$ cat config.mk
export PLATFORM = ihp-sg13g2
export DESIGN_NAME = uart_tx_mmio_flat
export DESIGN_NICKNAME = d
export VERILOG_FILES = /design/src/rtl/uart_tx_mmio_if.sv /design/src/rtl/uart_tx_mmio.sv /design/src/flat_wrapper.sv
export SDC_FILE = /design/constraint.sdc
export NUM_CORES = 1
export LEC_CHECK = 0
export ABC_CLOCK_PERIOD_IN_PS = 1800
export BUFFER_PORTS_ARGS = -buffer_cell sg13g2_buf_2
export CELL_PAD_IN_SITES_DETAIL_PLACEMENT = 1
export CELL_PAD_IN_SITES_GLOBAL_PLACEMENT = 2
export CORE_ASPECT_RATIO = 1.2
export CORE_MARGIN = 22
export CORE_UTILIZATION = 40
export CTS_BUF_LIST = sg13g2_buf_8
export CTS_CLUSTER_DIAMETER = 50
export DETAILED_ROUTE_END_ITERATION = 12
export PLACE_DENSITY_LB_ADDON = 0.2
export SYNTH_ARGS = -nofsm -noshare
export SYNTH_HDL_FRONTEND = slang
export SYNTH_SLANG_ARGS = --single-unit
$ cat constraint.sdc
create_clock -name clk -period 1.8 [get_ports clk]
set_clock_uncertainty 0.1 [all_clocks]
set_input_delay 0.36 -clock clk [delete_from_list [all_inputs] [get_ports clk]]
set_output_delay 0.36 -clock clk [all_outputs]
set_load 0.05 [all_outputs]
$ cat src/rtl/uart_tx_mmio_if.sv
// MMIO-side bundle of the UART transmitter: store strobe/data, overflow clear and status readback.
interface uart_tx_mmio_if #(
    parameter int FIFO_DEPTH = 16
);
    localparam int CNT_W = $clog2(FIFO_DEPTH + 1);

    logic             wr_en;
    logic [7:0]       wr_data;
    logic             ovf_clr;
    logic             busy;
    logic             full;
    logic             empty;
    logic [CNT_W-1:0] count;
    logic             overflow;

    modport master (
        output wr_en, wr_data, ovf_clr,
        input  busy, full, empty, count, overflow
    );

    modport slave (
        input  wr_en, wr_data, ovf_clr,
        output busy, full, empty, count, overflow
    );
endinterface

$ cat src/rtl/uart_tx_mmio.sv
// Memory-mapped 8N1 UART transmitter: byte FIFO drained LSB-first onto tx, advancing on clk_enable.
module uart_tx_mmio #(
    parameter int ENABLE_FREQ = 50_000_000,
    parameter int BAUD_RATE   = 9600,
    parameter int FIFO_DEPTH  = 16
) (
    input  logic           clk,
    input  logic           rst_n,
    input  logic           clk_enable,
    output logic           tx,
    uart_tx_mmio_if.slave  bus
);
    localparam int BIT_TICKS = ENABLE_FREQ / BAUD_RATE;
    localparam int TICK_W    = (BIT_TICKS < 2) ? 1 : $clog2(BIT_TICKS);
    localparam int PTR_W     = (FIFO_DEPTH < 2) ? 1 : $clog2(FIFO_DEPTH);
    localparam int CNT_W     = $clog2(FIFO_DEPTH + 1);
    localparam logic [TICK_W-1:0] TICK_LAST = TICK_W'(BIT_TICKS - 1);
    localparam logic [CNT_W-1:0]  DEPTH_N   = CNT_W'(FIFO_DEPTH);

    generate
        if (BIT_TICKS < 2) begin : gen_bad_baud
            $error("uart_tx_mmio: BIT_TICKS must be at least 2");
        end
        if (FIFO_DEPTH < 2 || (FIFO_DEPTH & (FIFO_DEPTH - 1)) != 0) begin : gen_bad_depth
            $error("uart_tx_mmio: FIFO_DEPTH must be a power of two >= 2");
        end
    endgenerate

    typedef enum logic [1:0] {IDLE, START, DATA, STOP} state_t;

    state_t            state_reg,    state_next;
    logic [TICK_W-1:0] tick_reg,     tick_next;
    logic [2:0]        bit_idx_reg,  bit_idx_next;
    logic [7:0]        shift_reg,    shift_next;
    logic              tx_reg,       tx_next;
    logic [PTR_W-1:0]  wr_ptr_reg;
    logic [PTR_W-1:0]  rd_ptr_reg;
    logic [CNT_W-1:0]  count_reg;
    logic              overflow_reg;
    logic [7:0]        mem [FIFO_DEPTH];

    logic       push;
    logic       drop;
    logic       pop;
    logic       tick_last;
    logic [7:0] head;

    assign push      = bus.wr_en && (count_reg != DEPTH_N);
    assign drop      = bus.wr_en && (count_reg == DEPTH_N);
    assign tick_last = (tick_reg == TICK_LAST);
    // Head is read asynchronously so a byte pushed on one edge can be popped on the next.
    assign head      = mem[rd_ptr_reg];

    always_comb begin
        state_next   = state_reg;
        tick_next    = tick_reg;
        bit_idx_next = bit_idx_reg;
        shift_next   = shift_reg;
        tx_next      = tx_reg;
        pop          = 1'b0;
        unique case (state_reg)
            IDLE: begin
                tick_next = '0;
                tx_next   = 1'b1;
                if (count_reg != '0) begin
                    pop        = 1'b1;
                    shift_next = head;
                    tx_next    = 1'b0;
                    state_next = START;
                end
            end
            START: begin
                if (tick_last) begin
                    tick_next    = '0;
                    tx_next      = shift_reg[0];
                    bit_idx_next = 3'd0;
                    state_next   = DATA;
                end else begin
                    tick_next = tick_reg + 1'b1;
                end
            end
            DATA: begin
                if (tick_last) begin
                    tick_next = '0;
                    if (bit_idx_reg == 3'd7) begin
                        tx_next    = 1'b1;
                        state_next = STOP;
                    end else begin
                        shift_next   = shift_reg >> 1;
                        tx_next      = shift_reg[1];
                        bit_idx_next = bit_idx_reg + 3'd1;
                    end
                end else begin
                    tick_next = tick_reg + 1'b1;
                end
            end
            STOP: begin
                if (tick_last) begin
                    tick_next = '0;
                    if (count_reg != '0) begin
                        pop        = 1'b1;
                        shift_next = head;
                        tx_next    = 1'b0;
                        state_next = START;
                    end else begin
                        state_next = IDLE;
                    end
                end else begin
                    tick_next = tick_reg + 1'b1;
                end
            end
            default: state_next = IDLE;
        endcase
    end

    always_ff @(posedge clk) begin
        if (!rst_n) begin
            state_reg    <= IDLE;
            tick_reg     <= '0;
            bit_idx_reg  <= 3'd0;
            shift_reg    <= 8'd0;
            tx_reg       <= 1'b1;
            wr_ptr_reg   <= '0;
            rd_ptr_reg   <= '0;
            count_reg    <= '0;
            overflow_reg <= 1'b0;
        end else if (clk_enable) begin
            state_reg   <= state_next;
            tick_reg    <= tick_next;
            bit_idx_reg <= bit_idx_next;
            shift_reg   <= shift_next;
            tx_reg      <= tx_next;
            if (push) wr_ptr_reg <= wr_ptr_reg + 1'b1;
            if (pop)  rd_ptr_reg <= rd_ptr_reg + 1'b1;
            if (push && !pop)      count_reg <= count_reg + 1'b1;
            else if (pop && !push) count_reg <= count_reg - 1'b1;
            // A drop wins over a coincident clear so no overflow event is lost.
            if (drop)             overflow_reg <= 1'b1;
            else if (bus.ovf_clr) overflow_reg <= 1'b0;
        end
    end

    always_ff @(posedge clk) begin
        if (rst_n && clk_enable && push) begin
            mem[wr_ptr_reg] <= bus.wr_data;
        end
    end

    assign tx           = tx_reg;
    assign bus.busy     = (state_reg != IDLE);
    assign bus.full     = (count_reg == DEPTH_N);
    assign bus.empty    = (count_reg == '0);
    assign bus.count    = count_reg;
    assign bus.overflow = overflow_reg;
endmodule

$ cat src/flat_wrapper.sv
// flat-port wrapper written by rule: the top's interface ports become plain ports
module uart_tx_mmio_flat 
#(
    parameter int ENABLE_FREQ = 50_000_000,
    parameter int BAUD_RATE   = 9600,
    parameter int FIFO_DEPTH  = 16
)
  (clk, rst_n, clk_enable, tx, bus_wr_en, bus_wr_data, bus_ovf_clr, bus_busy, bus_full, bus_empty, bus_count, bus_overflow);
  uart_tx_mmio_if #(.FIFO_DEPTH(FIFO_DEPTH)) bus_i ();
  input  logic clk;
  input  logic rst_n;
  input  logic clk_enable;
  output logic tx;
  input wire logic [$bits(bus_i.wr_en)-1:0] bus_wr_en;
  input wire logic [$bits(bus_i.wr_data)-1:0] bus_wr_data;
  input wire logic [$bits(bus_i.ovf_clr)-1:0] bus_ovf_clr;
  output wire logic [$bits(bus_i.busy)-1:0] bus_busy;
  output wire logic [$bits(bus_i.full)-1:0] bus_full;
  output wire logic [$bits(bus_i.empty)-1:0] bus_empty;
  output wire logic [$bits(bus_i.count)-1:0] bus_count;
  output wire logic [$bits(bus_i.overflow)-1:0] bus_overflow;
  assign bus_i.wr_en = bus_wr_en;
  assign bus_i.wr_data = bus_wr_data;
  assign bus_i.ovf_clr = bus_ovf_clr;
  assign bus_busy = bus_i.busy;
  assign bus_full = bus_i.full;
  assign bus_empty = bus_i.empty;
  assign bus_count = bus_i.count;
  assign bus_overflow = bus_i.overflow;
  uart_tx_mmio #(.ENABLE_FREQ(ENABLE_FREQ), .BAUD_RATE(BAUD_RATE), .FIFO_DEPTH(FIFO_DEPTH)) u_core (.clk(clk), .rst_n(rst_n), .clk_enable(clk_enable), .tx(tx), .bus(bus_i));
endmodule
**After elaboration in Yosys (flattened, before gate mapping)**

Memories as Yosys holds them, arrays and structs flattened. A register that Yosys moved wholly into a read port is not among the register bits.
Cells that the tools add are included.

- Add/sub/neg operators: 6
- Equality and inequality tests: 14
- Mux-type cells: 36
- Reduce and logical (&&, ||, !) cells: 25

Operators by type and width:

| operator | count |
|---|---|
| 8-bit two-way mux | 4 |
| 13-bit one-hot mux with 2 select lines | 1 |
| 8-bit one-hot mux with 3 select lines | 1 |
| 5-bit AND reduction | 3 |
| 13-bit by 1-bit adder with 13-bit output, second input constant | 1 |
| 13-bit equality test, second input constant | 1 |
| 1-bit two-way mux | 13 |
| 13-bit two-way mux | 1 |
| 2-bit by 1-bit inequality test with 1-bit output, second input constant | 6 |
| 2-bit two-way mux | 5 |
| 5-bit two-way mux | 2 |
| 3-bit two-way mux | 3 |
| 4-bit by 1-bit adder with 4-bit output, second input constant | 2 |
| 4-bit two-way mux | 2 |
| 2-bit one-hot mux with 4 select lines | 1 |
| 2-bit AND reduction | 4 |
| 2-bit nonzero test | 4 |
| 1-bit logical AND | 6 |
| 3-bit one-hot mux with 2 select lines | 1 |
| 6-bit AND reduction | 1 |
| 5-bit by 1-bit adder with 5-bit output, second input constant | 1 |
| 5-bit equality test, second input constant | 1 |
| 5-bit logical NOT | 1 |
| 5-bit inequality test, second input constant | 1 |
| 13 further kinds | 15 |

- Flip-flop bits (word level): 41
- Memory bits (writable): 128
- Bits of input ports: 13
- Memories kept: 1

Memory list:

| memory | words | bits a word | rd ports | clocked after memory_dff | write ports | RTL line | RTL |
|---|---|---|---|---|---|---|---|
| u_core.mem | 16 | 8 | 1 | 1 | 1 | uart_tx_mmio.sv:40 | `logic [7:0] mem [FIFO_DEPTH];` |

**Logic depth before layout (Yosys ltp)**

Gate-level depths: netlist (run 1).

- Depth after elaboration: 8
- Gate-level depth with buffers: 9
- Gate-level depth less buffers: 7

**Worst setup path after synthesis (run 1)**

Ideal clock, no wire load.

- Kind: register to register
- Start: reg u_core.count_reg[0], in the netlist u_core.bus.count[0]
- End: reg u_core.count_reg[1], in the netlist u_core.bus.count[1]
- Setup time: 0.122 ns
- Arrival time: 1.363 ns
- Setup slack: 0.216 ns
- Stages on the path, launching flop included: 9
- Path buffers: 3
- Clock period less this slack: 1.584 ns
- Path through: dfrbpq_1 buf_8 or4_1 buf_2 a221oi_1 nand3b_1 buf_8 a221oi_1 mux2_1

- Longest elaborated chain between the ends: 8

Ends and longest elaborated chain:

| what | RTL line | RTL |
|---|---|---|
| start, declared | uart_tx_mmio.sv:38 | `logic [CNT_W-1:0] count_reg;` |
| start signal, assigned | uart_tx_mmio.sv:135 | `if (push && !pop) count_reg <= count_reg + 1'b1;` |
| start signal, assigned | uart_tx_mmio.sv:136 | `else if (pop && !push) count_reg <= count_reg - 1'b1;` |
| 5-bit nonzero test | uart_tx_mmio.sv:65, uart_tx_mmio.sv:100 |  |
| 1-bit two-way mux | uart_tx_mmio.sv:65, uart_tx_mmio.sv:100 |  |
| 1-bit two-way mux | uart_tx_mmio.sv:98 | `if (tick_last) begin` |
| 1-bit one-hot mux with 2 select lines | uart_tx_mmio.sv:61 | `unique case (state_reg)` |
| 1-bit logical NOT | uart_tx_mmio.sv:135 |  |
| 1-bit logical AND | uart_tx_mmio.sv:135 |  |
| 2-bit nonzero test (no line) | n/a |  |
| 2-bit AND reduction (no line) | n/a |  |

Parallel ways exist; a longest one is shown, timed or not. The select of a mux whose other input is x is not followed.
A chain may end at the register's enable or synchronous reset.

**Worst setup path after layout (run 1)**

- Start: reg u_core.count_reg[1], in the netlist u_core.bus.count[1]
- End: out bus_empty

- Longest elaborated chain between the ends: 1

Ends and longest elaborated chain:

| what | RTL line | RTL |
|---|---|---|
| 5-bit logical NOT | uart_tx_mmio.sv:152 | `assign bus.empty = (count_reg == '0);` |
| end, declared | flat_wrapper.sv:19 | `output wire logic [$bits(bus_i.empty)-1:0] bus_empty;` |

Every way passes these cells.

==> results of run 1 <==
==> through the flow <==
step / setup slack (ns) / instances / power, mW
floorplan: 0.216 / 863 / 7.23
global placement: 0.164 / 894 / 7.62
detailed placement: 0.132 / 894 / 7.68
CTS: 0.0159 / 956 / 10.9
global route: 0.00189 / 960 / 11.3
finish: 0.101 / 960 / 10.8
==> layer usage <==
layer | wire (µm) | global-route usage, % | vias to the layer above
Metal1 | - | - | 2982
Metal5 | 0 | 0 | -
Metal2 | 17200 | 18.4 | 2665
Metal4 | 314 | 0.0747 | 0
Metal3 | 11800 | 9.97 | 56
==> where the power goes <==
group          internal (mW)  switching (mW)
clock                   2.01            1.15
combinational          0.812           0.999
sequential              5.68           0.190
total                   8.50            2.34
==> kinds of logic after synthesis <==
kind of cell,count (synthesis),synth area share [%]
mux,173,24.2
flops,173,54.0
simple gates,172,9.94
buf+inv,81,5.52
compound gates,79,5.16
xor+xnor,12,1.11
other cells,1,0.0463
==> final cells by class <==
type	count	area share [%]
Clock buffer	49	6.33
Timing Repair Buffer	102	4.89
Clock inverter	13	0.387
Inverter	14	0.437
Multi-Input combinational cell	436	34.7
Tie cell	173	6.87
Sequential cell	173	46.4
==> worst register-to-register path: cells and delay by family (launching register included) <==
family          cells  stage delay (ns)
simple gates        3             0.71
compound gates      2             0.33
flops               1             0.23
mux                 1             0.20
==> how the worst max path moves through the flow <==
stage,start,end,slack (ns),cells after the start
floorplan,u_core.bus.count[0]$_SDFFE_PN0P_,u_core.bus.count[1]$_SDFFE_PN0P_,0.22,8
finish,u_core.bus.count[1]$_SDFFE_PN0P_,bus_empty,0.10,5
CTS,u_core.bus.count[1]$_SDFFE_PN0P_,bus_empty,0.02,5
global placement,bus_wr_en,u_core.bus.count[1]$_SDFFE_PN0P_,0.16,7
global route,u_core.bus.count[1]$_SDFFE_PN0P_,bus_empty,0.002,5
detailed placement,bus_wr_en,u_core.bus.count[1]$_SDFFE_PN0P_,0.13,7
==> synthesized netlist by cell type, drive strengths merged <==
master and n:
or3 2, a21oi 33, nor2b 9, nor2 51, or2 5, o21ai 24, tiehi 1, inv 14
xor2 6, dfrbpq 173, nand2 37, nor4 4, or4 2, mux4 33, and3 2, a22oi 11
nor3 10, mux2 140, and2 10, nand3 11, xnor2 6, and4 2, nand3b 3, nand4 7
a21o 2, a221oi 9, buf 67, nand2b 17
==> repair_timing <==
action                                  4_1_cts  5_1_grt
pin swaps                                     0        0
resized for setup                             1        0
endpoints found under the hold margin         0        0
setup buffers                                 0        4
endpoints found under the setup margin        1        1
==> results_dict.tcl, run 1 <==
set metrics [dict create \
    run_status "finished with violations" \
    violated_checks "max-fanout violations" \
    sequential_fraction_of_the_synthesis_area_pct 54.0 \
    cts.path.max_buffers 3 \
    post-synth-top-area-cell "dfrbpq_1" \
    clkTransAtPathRegs_ns 0.03 \
    tns_setup_ns 0 \
    cp_num_buf_inv 3 \
    taps 0 \
    finalHoldWorstSlack_ns 0.165 \
    first_pass_grt_wire_length_um 46400 \
    critPathMaxStageDelay_ns 0.23 \
    grt_pass1_vias 6294 \
    global_route.usage.total_pct 6.87 \
    max_freq_mhz 589 \
    worst_skew_pair.late_latency_ns 0.31 \
    starting_drt_drc_count 269 \
    starting_density_of_the_core_pct 40.3 \
    path_common_cell "buf_2" \
    cpMaxStageDelayCell "dfrbpq_1" \
    port_buffers 22 \
    grt_start_max_net_pins 17 \
    synth.top_cells.by_area "dfrbpq_1 54%, mux2_1 16%, mux4_1 8.0%" \
    critPathArrivalTime_ns 1.24 \
    criticalPathCategory "register to output port" \
    layout.core_utilization_pct 47.0 \
    grt_setup_unrepaired "false" \
    worstHoldPathCells 2 \
    timing.critical_path.cells "nor4_2 > buf_2 > nand2_2 > inv_2 > buf_2" \
    syn_area_per_cell_um2 22.7 \
    wl_per_cell_um 30.5 \
    maxSlewHeadroom_pct 85.8 \
    postRouteWirelength_um 29300 \
    die_footprint_um2 58700 \
    area.sequential_um2 8480 \
    power_per_standard_cell_area_nw_per_um2 593 \
    dpl.hpwl_um 21900 \
    fillers 2473 \
    placed_area_um2 17000 \
    largest_fanout_of_any_net_on_the_critical_path 6 \
    origin_of_the_critical_flop_to_flop_path "u_core.tick_reg[0]$_SDFFE_PN0P_" \
    clock_sinks 173 \
    holdPathEnd "u_core.mem[11][0]$_DFFE_PP_" \
    area_share_of_the_leading_cell_type_in_the_synthesized_netlist_pct 54.0 \
    insertedDiodeCount 0 \
    final_hold_viol_count 0 \
    ant_nets 0 \
    areaGrowthSynthToFinish_pct 16.5 \
    number_of_rows_in_the_core_area 57 \
    multi_input_comb_area_um2 6340 \
    drv_cap 0 \
    ctsRootBufferMaster "buf_8" \
    crit_family "buffers and inverters" \
    core_region_area_um2 38900 \
    synth_cell_type_count 41 \
    fin_crit_sh_pct 94.4 \
    layout.cells.most_common_list "173 x dfrbpq_1, 173 x tiehi, 140 x mux2_1, 54 x buf_1, 52 x buf_8" \
    rr_endpoint "u_core.bus.count[1]$_SDFFE_PN0P_" \
    ys_warn_count 1 \
    power_leakage_nw 1310 \
    post_route_cells_drive_above_1_share_pct 12.5 \
    post-route-drc-count 0 \
    period_minus_slack_ns 1.70 \
    timing.hold.worst.class "primary input to register" \
    cp-end-kind "output port" \
    worst_pin_slew_ns 0.357 \
    cts-buffers-inserted 49 \
    dieHeight_um 261 \
    final_max_slew_viol_count 0 \
    overflow 0 \
    r2r_cells 6 \
    total_via_count_in_the_routed_design 5703 \
    min_from "bus_wr_data[0]" \
    netlist_area_pre_place_um2 15700 \
    final_cell_area_um2 18300 \
    drtPass1Iterations 4 \
    setup.reg_to_reg.worst_slack_ns 0.12 \
    vias_per_cell 5.94 \
    floorplan.die.width_um 225 \
    pins_over_their_fanout_limit 1 \
    num_io_pins 23 \
    cts_tree "built" \
    max-vdd-ir-drop_mv 7.20 \
    worst-endpoint-required_ns 1.34 \
    largest_reg_flops 128 \
    timing.final.setup_violations 0 \
    syn_inst 691 \
    number_of_h_tree_branching_levels 5 \
    antenna_found_initial 0 \
    final_nets 962 \
    cts.hold.buffers_added 0 \
    type_of_element_launching_the_critical_path "register" \
    place_congestion 0.487 \
    ff_latch_count_synth 173 \
]
No activity file was read; power rests on OpenSTA's default activity.
==> run 2: changes to the inputs <==
--- a/config.mk
+++ b/config.mk
@@ -5,6 +5,7 @@
 export SDC_FILE = /design/constraint.sdc
 export NUM_CORES = 1
 export LEC_CHECK = 0
+export ABC_AREA = 1
 export ABC_CLOCK_PERIOD_IN_PS = 1800
 export BUFFER_PORTS_ARGS = -buffer_cell sg13g2_buf_2
 export CELL_PAD_IN_SITES_DETAIL_PLACEMENT = 1
==> results_dict.tcl, run 2 <==
set metrics [dict create \
    total_via_count_in_the_routed_design 7148 \
    synth_top_flop_cell "dfrbpq_1" \
    synth.top_cells.by_area "dfrbpq_1 55%, o21ai_1 11%, nand2_1 8.8%" \
    clkTransAtPathRegs_ns 0.03 \
    sequential_fraction_of_the_synthesis_area_pct 55.0 \
    grt_setup_unrepaired "false" \
    area_share_of_the_leading_cell_type_in_the_synthesized_netlist_pct 55.0 \
    layout.core_utilization_pct 48.6 \
    post-route-drc-count 0 \
    floorplan.die.width_um 223 \
    synth_cell_type_count 33 \
    timing.final.setup_violations 0 \
    starting_density_of_the_core_pct 40.7 \
    postRouteWirelength_um 32500 \
    critical_path.endpoint "u_core.shift_reg[5]$_SDFFE_PN0P_" \
    placed_area_um2 17200 \
    cts.path.max_buffers 3 \
    taps 0 \
    max_freq_mhz 601 \
    type_of_element_launching_the_critical_path "register" \
    number_of_rows_in_the_core_area 56 \
    areaGrowthSynthToFinish_pct 19.5 \
    number_of_h_tree_branching_levels 5 \
    rr_endpoint "u_core.shift_reg[5]$_SDFFE_PN0P_" \
    num_io_pins 23 \
    post-synth-top-area-cell "dfrbpq_1" \
    grt_start_max_net_pins 17 \
    die_footprint_um2 57800 \
    drtPass1Iterations 4 \
    starting_drt_drc_count 313 \
    maxSlewHeadroom_pct 85.4 \
    netlist_area_pre_place_um2 15400 \
    fillers 2663 \
    ctsRootBufferMaster "buf_8" \
    layout.cells.most_common_list "186 x nand2_1, 186 x o21ai_1, 173 x tiehi, 172 x dfrbpq_1, 101 x a21oi_1" \
    final_max_slew_viol_count 0 \
    overflow 0 \
    ff_latch_count_synth 173 \
    place_congestion 0.486 \
    worst_pin_slew_ns 0.366 \
    largest_fanout_of_any_net_on_the_critical_path 7 \
    criticalPathCategory "register to register" \
    cts-buffers-inserted 49 \
    critPathMaxStageDelay_ns 0.22 \
    cpMaxStageDelayCell "dfrbpq_1" \
    cp-end-kind "register" \
    tns_setup_ns 0 \
    worst_skew_pair.late_latency_ns 0.31 \
    wl_per_cell_um 25.4 \
    syn_inst 975 \
    fin_crit_sh_pct 92.4 \
    final_cell_area_um2 18400 \
    finalHoldWorstSlack_ns 0.149 \
    power_per_standard_cell_area_nw_per_um2 615 \
    ys_top_cells_by_count "186 x nand2_1, 186 x o21ai_1, 173 x dfrbpq_1" \
    port_buffers 22 \
    cts.hold.buffers_added 0 \
    antenna_found_initial 0 \
    ys_warn_count 1 \
    timing.critical_path.cells "buf_2 > buf_1 > buf_1 > a21o_1 > a21oi_1 > o21ai_1 > nand2_1 > o21ai_1 > o21ai_1 > a21oi_1" \
    dieHeight_um 259 \
    multi_input_comb_area_um2 5890 \
    post_route_cells_drive_above_1_share_pct 11.1 \
    run_status "finished with violations" \
    global_route.usage.total_pct 7.77 \
    path_common_cell "o21ai_1" \
    dpl.hpwl_um 25100 \
    largest_reg_flops 128 \
    final_nets 1285 \
    vias_per_cell 5.57 \
    critPathArrivalTime_ns 1.74 \
    setup.reg_to_reg.worst_slack_ns 0.14 \
    power_leakage_nw 1180 \
    grt_pass1_vias 7604 \
    r2r_cells 10 \
    ant_nets 0 \
    period_minus_slack_ns 1.66 \
    area.sequential_um2 8480 \
    core_region_area_um2 37900 \
    timing.hold.worst.class "primary input to register" \
    drv_cap 0 \
    cts_tree "built" \
    max-vdd-ir-drop_mv 12.9 \
    syn_area_per_cell_um2 15.8 \
    worst-endpoint-required_ns 1.88 \
    power_mw 11.3 \
    final_hold_viol_count 0 \
    violated_checks "max-fanout violations" \
    insertedDiodeCount 0 \
    pins_over_their_fanout_limit 1 \
    clock_sinks 173 \
    first_pass_grt_wire_length_um 51500 \
]
run 2: stage by stage:
step	std cells	setup WS [ns]
after floorplan	1147	0.0934
after global placement	1217	0.139
after detailed placement	1217	0.111
after CTS	1279	0.0920
after global routing	1283	0.00141
final	1283	0.137
run 2: worst max-delay path, delay by kind of cell, from the launching register on:
kind / cells / cell delay (ns)
AOI/OAI and AO/OA: 6 / 0.62
buffers and inverters: 3 / 0.52
DFF: 1 / 0.22
and+or+nand+nor: 1 / 0.06
run 2: logic make-up (layout without fill, tap and decap cells):
group,Yosys count,in the layout,share of synthesized area [%]
AO/OA/AOI/OAI,332,332,20.6
XOR/XNOR,4,4,0.377
buffers and inverters,140,276,6.79
flip-flops,173,173,55.0
other,1,173,0.0471
AND/OR/NAND/NOR,325,325,17.2
run 2: how the worst min path moves through the flow:
stage | depth (start not counted) | end | slack (ns) | from
6_report | 3 | u_core.bus.overflow$_SDFFE_PN0P_ | 0.15 | bus_wr_en
5_1_grt | 3 | u_core.bus.overflow$_SDFFE_PN0P_ | 0.13 | bus_wr_en
4_1_cts | 3 | u_core.bus.overflow$_SDFFE_PN0P_ | 0.13 | bus_wr_en
3_5_place_dp | 2 | u_core.mem[9][3]$_DFFE_PP_ | 0.18 | u_core.mem[9][3]$_DFFE_PP_
3_3_place_gp | 1 | u_core.rd_ptr_reg[3]$_SDFFE_PN0P_ | 0.18 | u_core.rd_ptr_reg[3]$_SDFFE_PN0P_
2_1_floorplan | 1 | register | 0.16 | u_core.rd_ptr_reg[3]$_SDFFE_PN0P_
run 2: where the power goes:
part / internal, mW / total, mW / switching, mW
combinational: 0.764 / 2.24 / 1.48
clock: 2.01 / 3.19 / 1.18
sequential: 5.73 / 5.90 / 0.167
total: 8.51 / 11.3 / 2.82
run 2: what timing repair did:
item | 4_1_cts | 5_1_grt
endpoints found under the setup margin | 0 | 28
setup buffers | 0 | 4
resized for setup | 0 | 9
run 2: per-layer routing:
layer	GRT usage [%]	vias to the layer above	share of wire (%)	wire length (µm)
Metal5	0	-	0.046	15
Metal4	0	2	0.57	185
Metal3	11.3	32	41	13300
Metal2	21.1	3266	58	19000
Metal1	-	3848	-	-
run 2: layout make-up:
type	instances	area share [%]
clock buffer	49	6.27
clock inverter	13	0.384
inverter	80	2.47
multi-input combinational	661	32.0
sequential	173	46.0
tie	173	6.81
timing repair buffer	134	6.08
==> run 3: changes to the inputs <==
--- a/config.mk
+++ b/config.mk
@@ -7,7 +7,7 @@
 export LEC_CHECK = 0
 export ABC_AREA = 1
 export ABC_CLOCK_PERIOD_IN_PS = 1800
-export BUFFER_PORTS_ARGS = -buffer_cell sg13g2_buf_2
+export BUFFER_PORTS_ARGS = -buffer_cell sg13g2_buf_1
 export CELL_PAD_IN_SITES_DETAIL_PLACEMENT = 1
 export CELL_PAD_IN_SITES_GLOBAL_PLACEMENT = 2
 export CORE_ASPECT_RATIO = 1.2
==> results_dict.tcl, run 3 (synthesis gave the netlist of run 2 again) <==
set metrics [dict create \
    run_status "finished with violations" \
    violated_checks "max-fanout violations" \
    layout.cells.most_common_list "186 x nand2_1, 186 x o21ai_1, 173 x dfrbpq_1, 173 x tiehi, 121 x buf_1" \
    drv_cap 0 \
    post_cts_resize_count 0 \
    multi_input_comb_area_um2 5890 \
    areaGrowthSynthToFinish_pct 19.5 \
    grt_setup_unrepaired "false" \
    number_of_post_cts_setup_repair_buffers 0 \
    wl_per_cell_um 25.1 \
    number_of_h_tree_branching_levels 5 \
    dpl.hpwl_um 24900 \
    grt_pass1_vias 7637 \
    antenna_found_initial 0 \
    place_congestion 0.486 \
    seq_power_share_pct 52.1 \
    clock_sinks 173 \
    post-route-drc-count 0 \
    rr_endpoint "u_core.mem[15][2]$_DFFE_PP_" \
    final_hold_viol_count 0 \
    worstHoldPathCells 3 \
    fillers 2693 \
    detail_route.wirelength.metal2_um 18200 \
    clock_power_share_pct 28.3 \
    final_nets 1291 \
    overflow 0 \
    setup.reg_to_reg.worst_slack_ns 0.18 \
    tns_setup_ns 0 \
    sw_frac_of_total_pct 25.0 \
    type_of_element_launching_the_critical_path "register" \
    r2r_cells 13 \
    ant_nets 0 \
    final_max_slew_viol_count 0 \
    vias_per_cell 5.56 \
    power_leakage_nw 1170 \
    dieHeight_um 259 \
    max_freq_mhz 618 \
    grt_start_max_net_pins 17 \
    cts-buffers-inserted 49 \
    ctsRootBufferMaster "buf_8" \
    final_cell_area_um2 18400 \
    placed_area_um2 17200 \
    criticalPathCategory "register to register" \
    core_region_area_um2 37900 \
    worst_skew_pair.late_latency_ns 0.31 \
    worst_pin_slew_ns 0.326 \
    worst-endpoint-required_ns 1.87 \
    critPathArrivalTime_ns 1.68 \
    postRouteWirelength_um 32400 \
    internal-power_mw 8.47 \
    num_io_pins 23 \
    starting_drt_drc_count 283 \
    cp-end-kind "register" \
    wl_metal3_um 13600 \
    drtPass1Iterations 5 \
    cts.path.max_buffers 3 \
    power_per_standard_cell_area_nw_per_um2 613 \
    max-vdd-ir-drop_mv 14.7 \
    period_minus_slack_ns 1.62 \
    cts_tree "built" \
    die_footprint_um2 57800 \
    pins_over_their_fanout_limit 1 \
    insertedDiodeCount 0 \
    taps 0 \
    largest_reg_flops 128 \
    post_route_cells_drive_above_1_share_pct 8.46 \
    origin_of_the_critical_flop_to_flop_path "u_core.bus.count[1]$_SDFFE_PN0P_" \
    floorplan.die.width_um 223 \
    maxSlewHeadroom_pct 87.0 \
    port_buffers 22 \
    power_frac_comb_pct 19.6 \
    fin_crit_sh_pct 89.8 \
    cts.hold.buffers_added 0 \
    number_of_rows_in_the_core_area 56 \
    largest_fanout_of_any_net_on_the_critical_path 8 \
    starting_density_of_the_core_pct 40.7 \
    power.switching_mw 2.82 \
    first_pass_grt_wire_length_um 51200 \
    total_via_count_in_the_routed_design 7168 \
    min_from "bus_wr_en" \
    timing.final.setup_violations 0 \
    global_route.usage.total_pct 7.70 \
    metal4WireLength_um 516 \
    clkTransAtPathRegs_ns 0.03 \
    holdPathEnd "u_core.bus.overflow$_SDFFE_PN0P_" \
    area.sequential_um2 8480 \
    timing.hold.worst.class "primary input to register" \
]
[run 3: cell types whose count changed in the layout (fill, tap and decap cells not counted), sizes merged]
cell and change:
buf +6
[run 3: worst max path at each step]
stage | start | endpoint | slack, ns | cells after the start
2_1_floorplan | u_core.bus.count[0]$_SDFFE_PN0P_ | u_core.mem[7][7]$_DFFE_PP_ | 0.09 | 15
3_3_place_gp | clk_enable | u_core.mem[15][2]$_DFFE_PP_ | 0.14 | 10
3_5_place_dp | clk_enable | u_core.mem[15][2]$_DFFE_PP_ | 0.11 | 10
4_1_cts | u_core.bus.count[1]$_SDFFE_PN0P_ | bus_empty | 0.15 | 4
5_1_grt | u_core.tick_reg[6]$_SDFFE_PN0P_ | u_core.bus.count[3]$_SDFFE_PN0P_ | 0.01 | 15
6_report | u_core.bus.count[1]$_SDFFE_PN0P_ | u_core.mem[15][2]$_DFFE_PP_ | 0.18 | 13
[run 3: cell type report]
type                       instances  area share, %
timing repair buffer             140           6.08
tie                              173           6.81
clock buffer                      49           6.27
sequential                       173           46.0
multi-input combinational        661           32.0
inverter                          80           2.46
clock inverter                    13          0.384
[run 3: metal layers]
layer   up-vias  share of wire [%]  GRT usage (%)
Metal1     3851                  -              -
Metal2     3253                 56           20.0
Metal3       64                 42           11.6
Metal4        0                1.6          0.273
Metal5        -                  0              0
[run 3: power by group through the flow]
| stage | clock [mW] | sequential, mW | combinational (mW) |
|---|---|---|---|
| final | 3.20 | 5.89 | 2.21 |
| after global placement | 0 | 5.93 | 2.21 |
| after CTS | 3.25 | 5.89 | 2.23 |
| after global routing | 3.42 | 5.92 | 2.50 |
| after floorplan | 0 | 5.98 | 1.48 |
| after detailed placement | 0 | 5.94 | 2.22 |
[run 3: metrics by stage]
stage          total power, mW  hold WS [ns]  setup slack (ns)  util [%]  cells
2_1_floorplan             7.46         0.157            0.0934         -   1147
3_3_place_gp              8.14         0.175             0.135      45.4   1227
3_5_place_dp              8.16         0.180             0.114      45.4   1227
4_1_cts                   11.4         0.135             0.151      48.6   1289
5_1_grt                   11.8         0.104           0.00976      48.6   1289
6_report                  11.3         0.148             0.183      48.6   1289
[run 3: worst max-delay path, stage by stage, from the launching register on]
cell and delay (ns):
dfrbpq_1 0.23, nor2_2 0.06, nand3_1 0.09, nor2b_2 0.07
nor2b_2 0.07, nand2_2 0.12, nor2_2 0.08, inv_2 0.05
nor2_2 0.05, inv_2 0.04, nor2_2 0.11, nand2_2 0.12
buf_1 0.17, o21ai_1 0.11
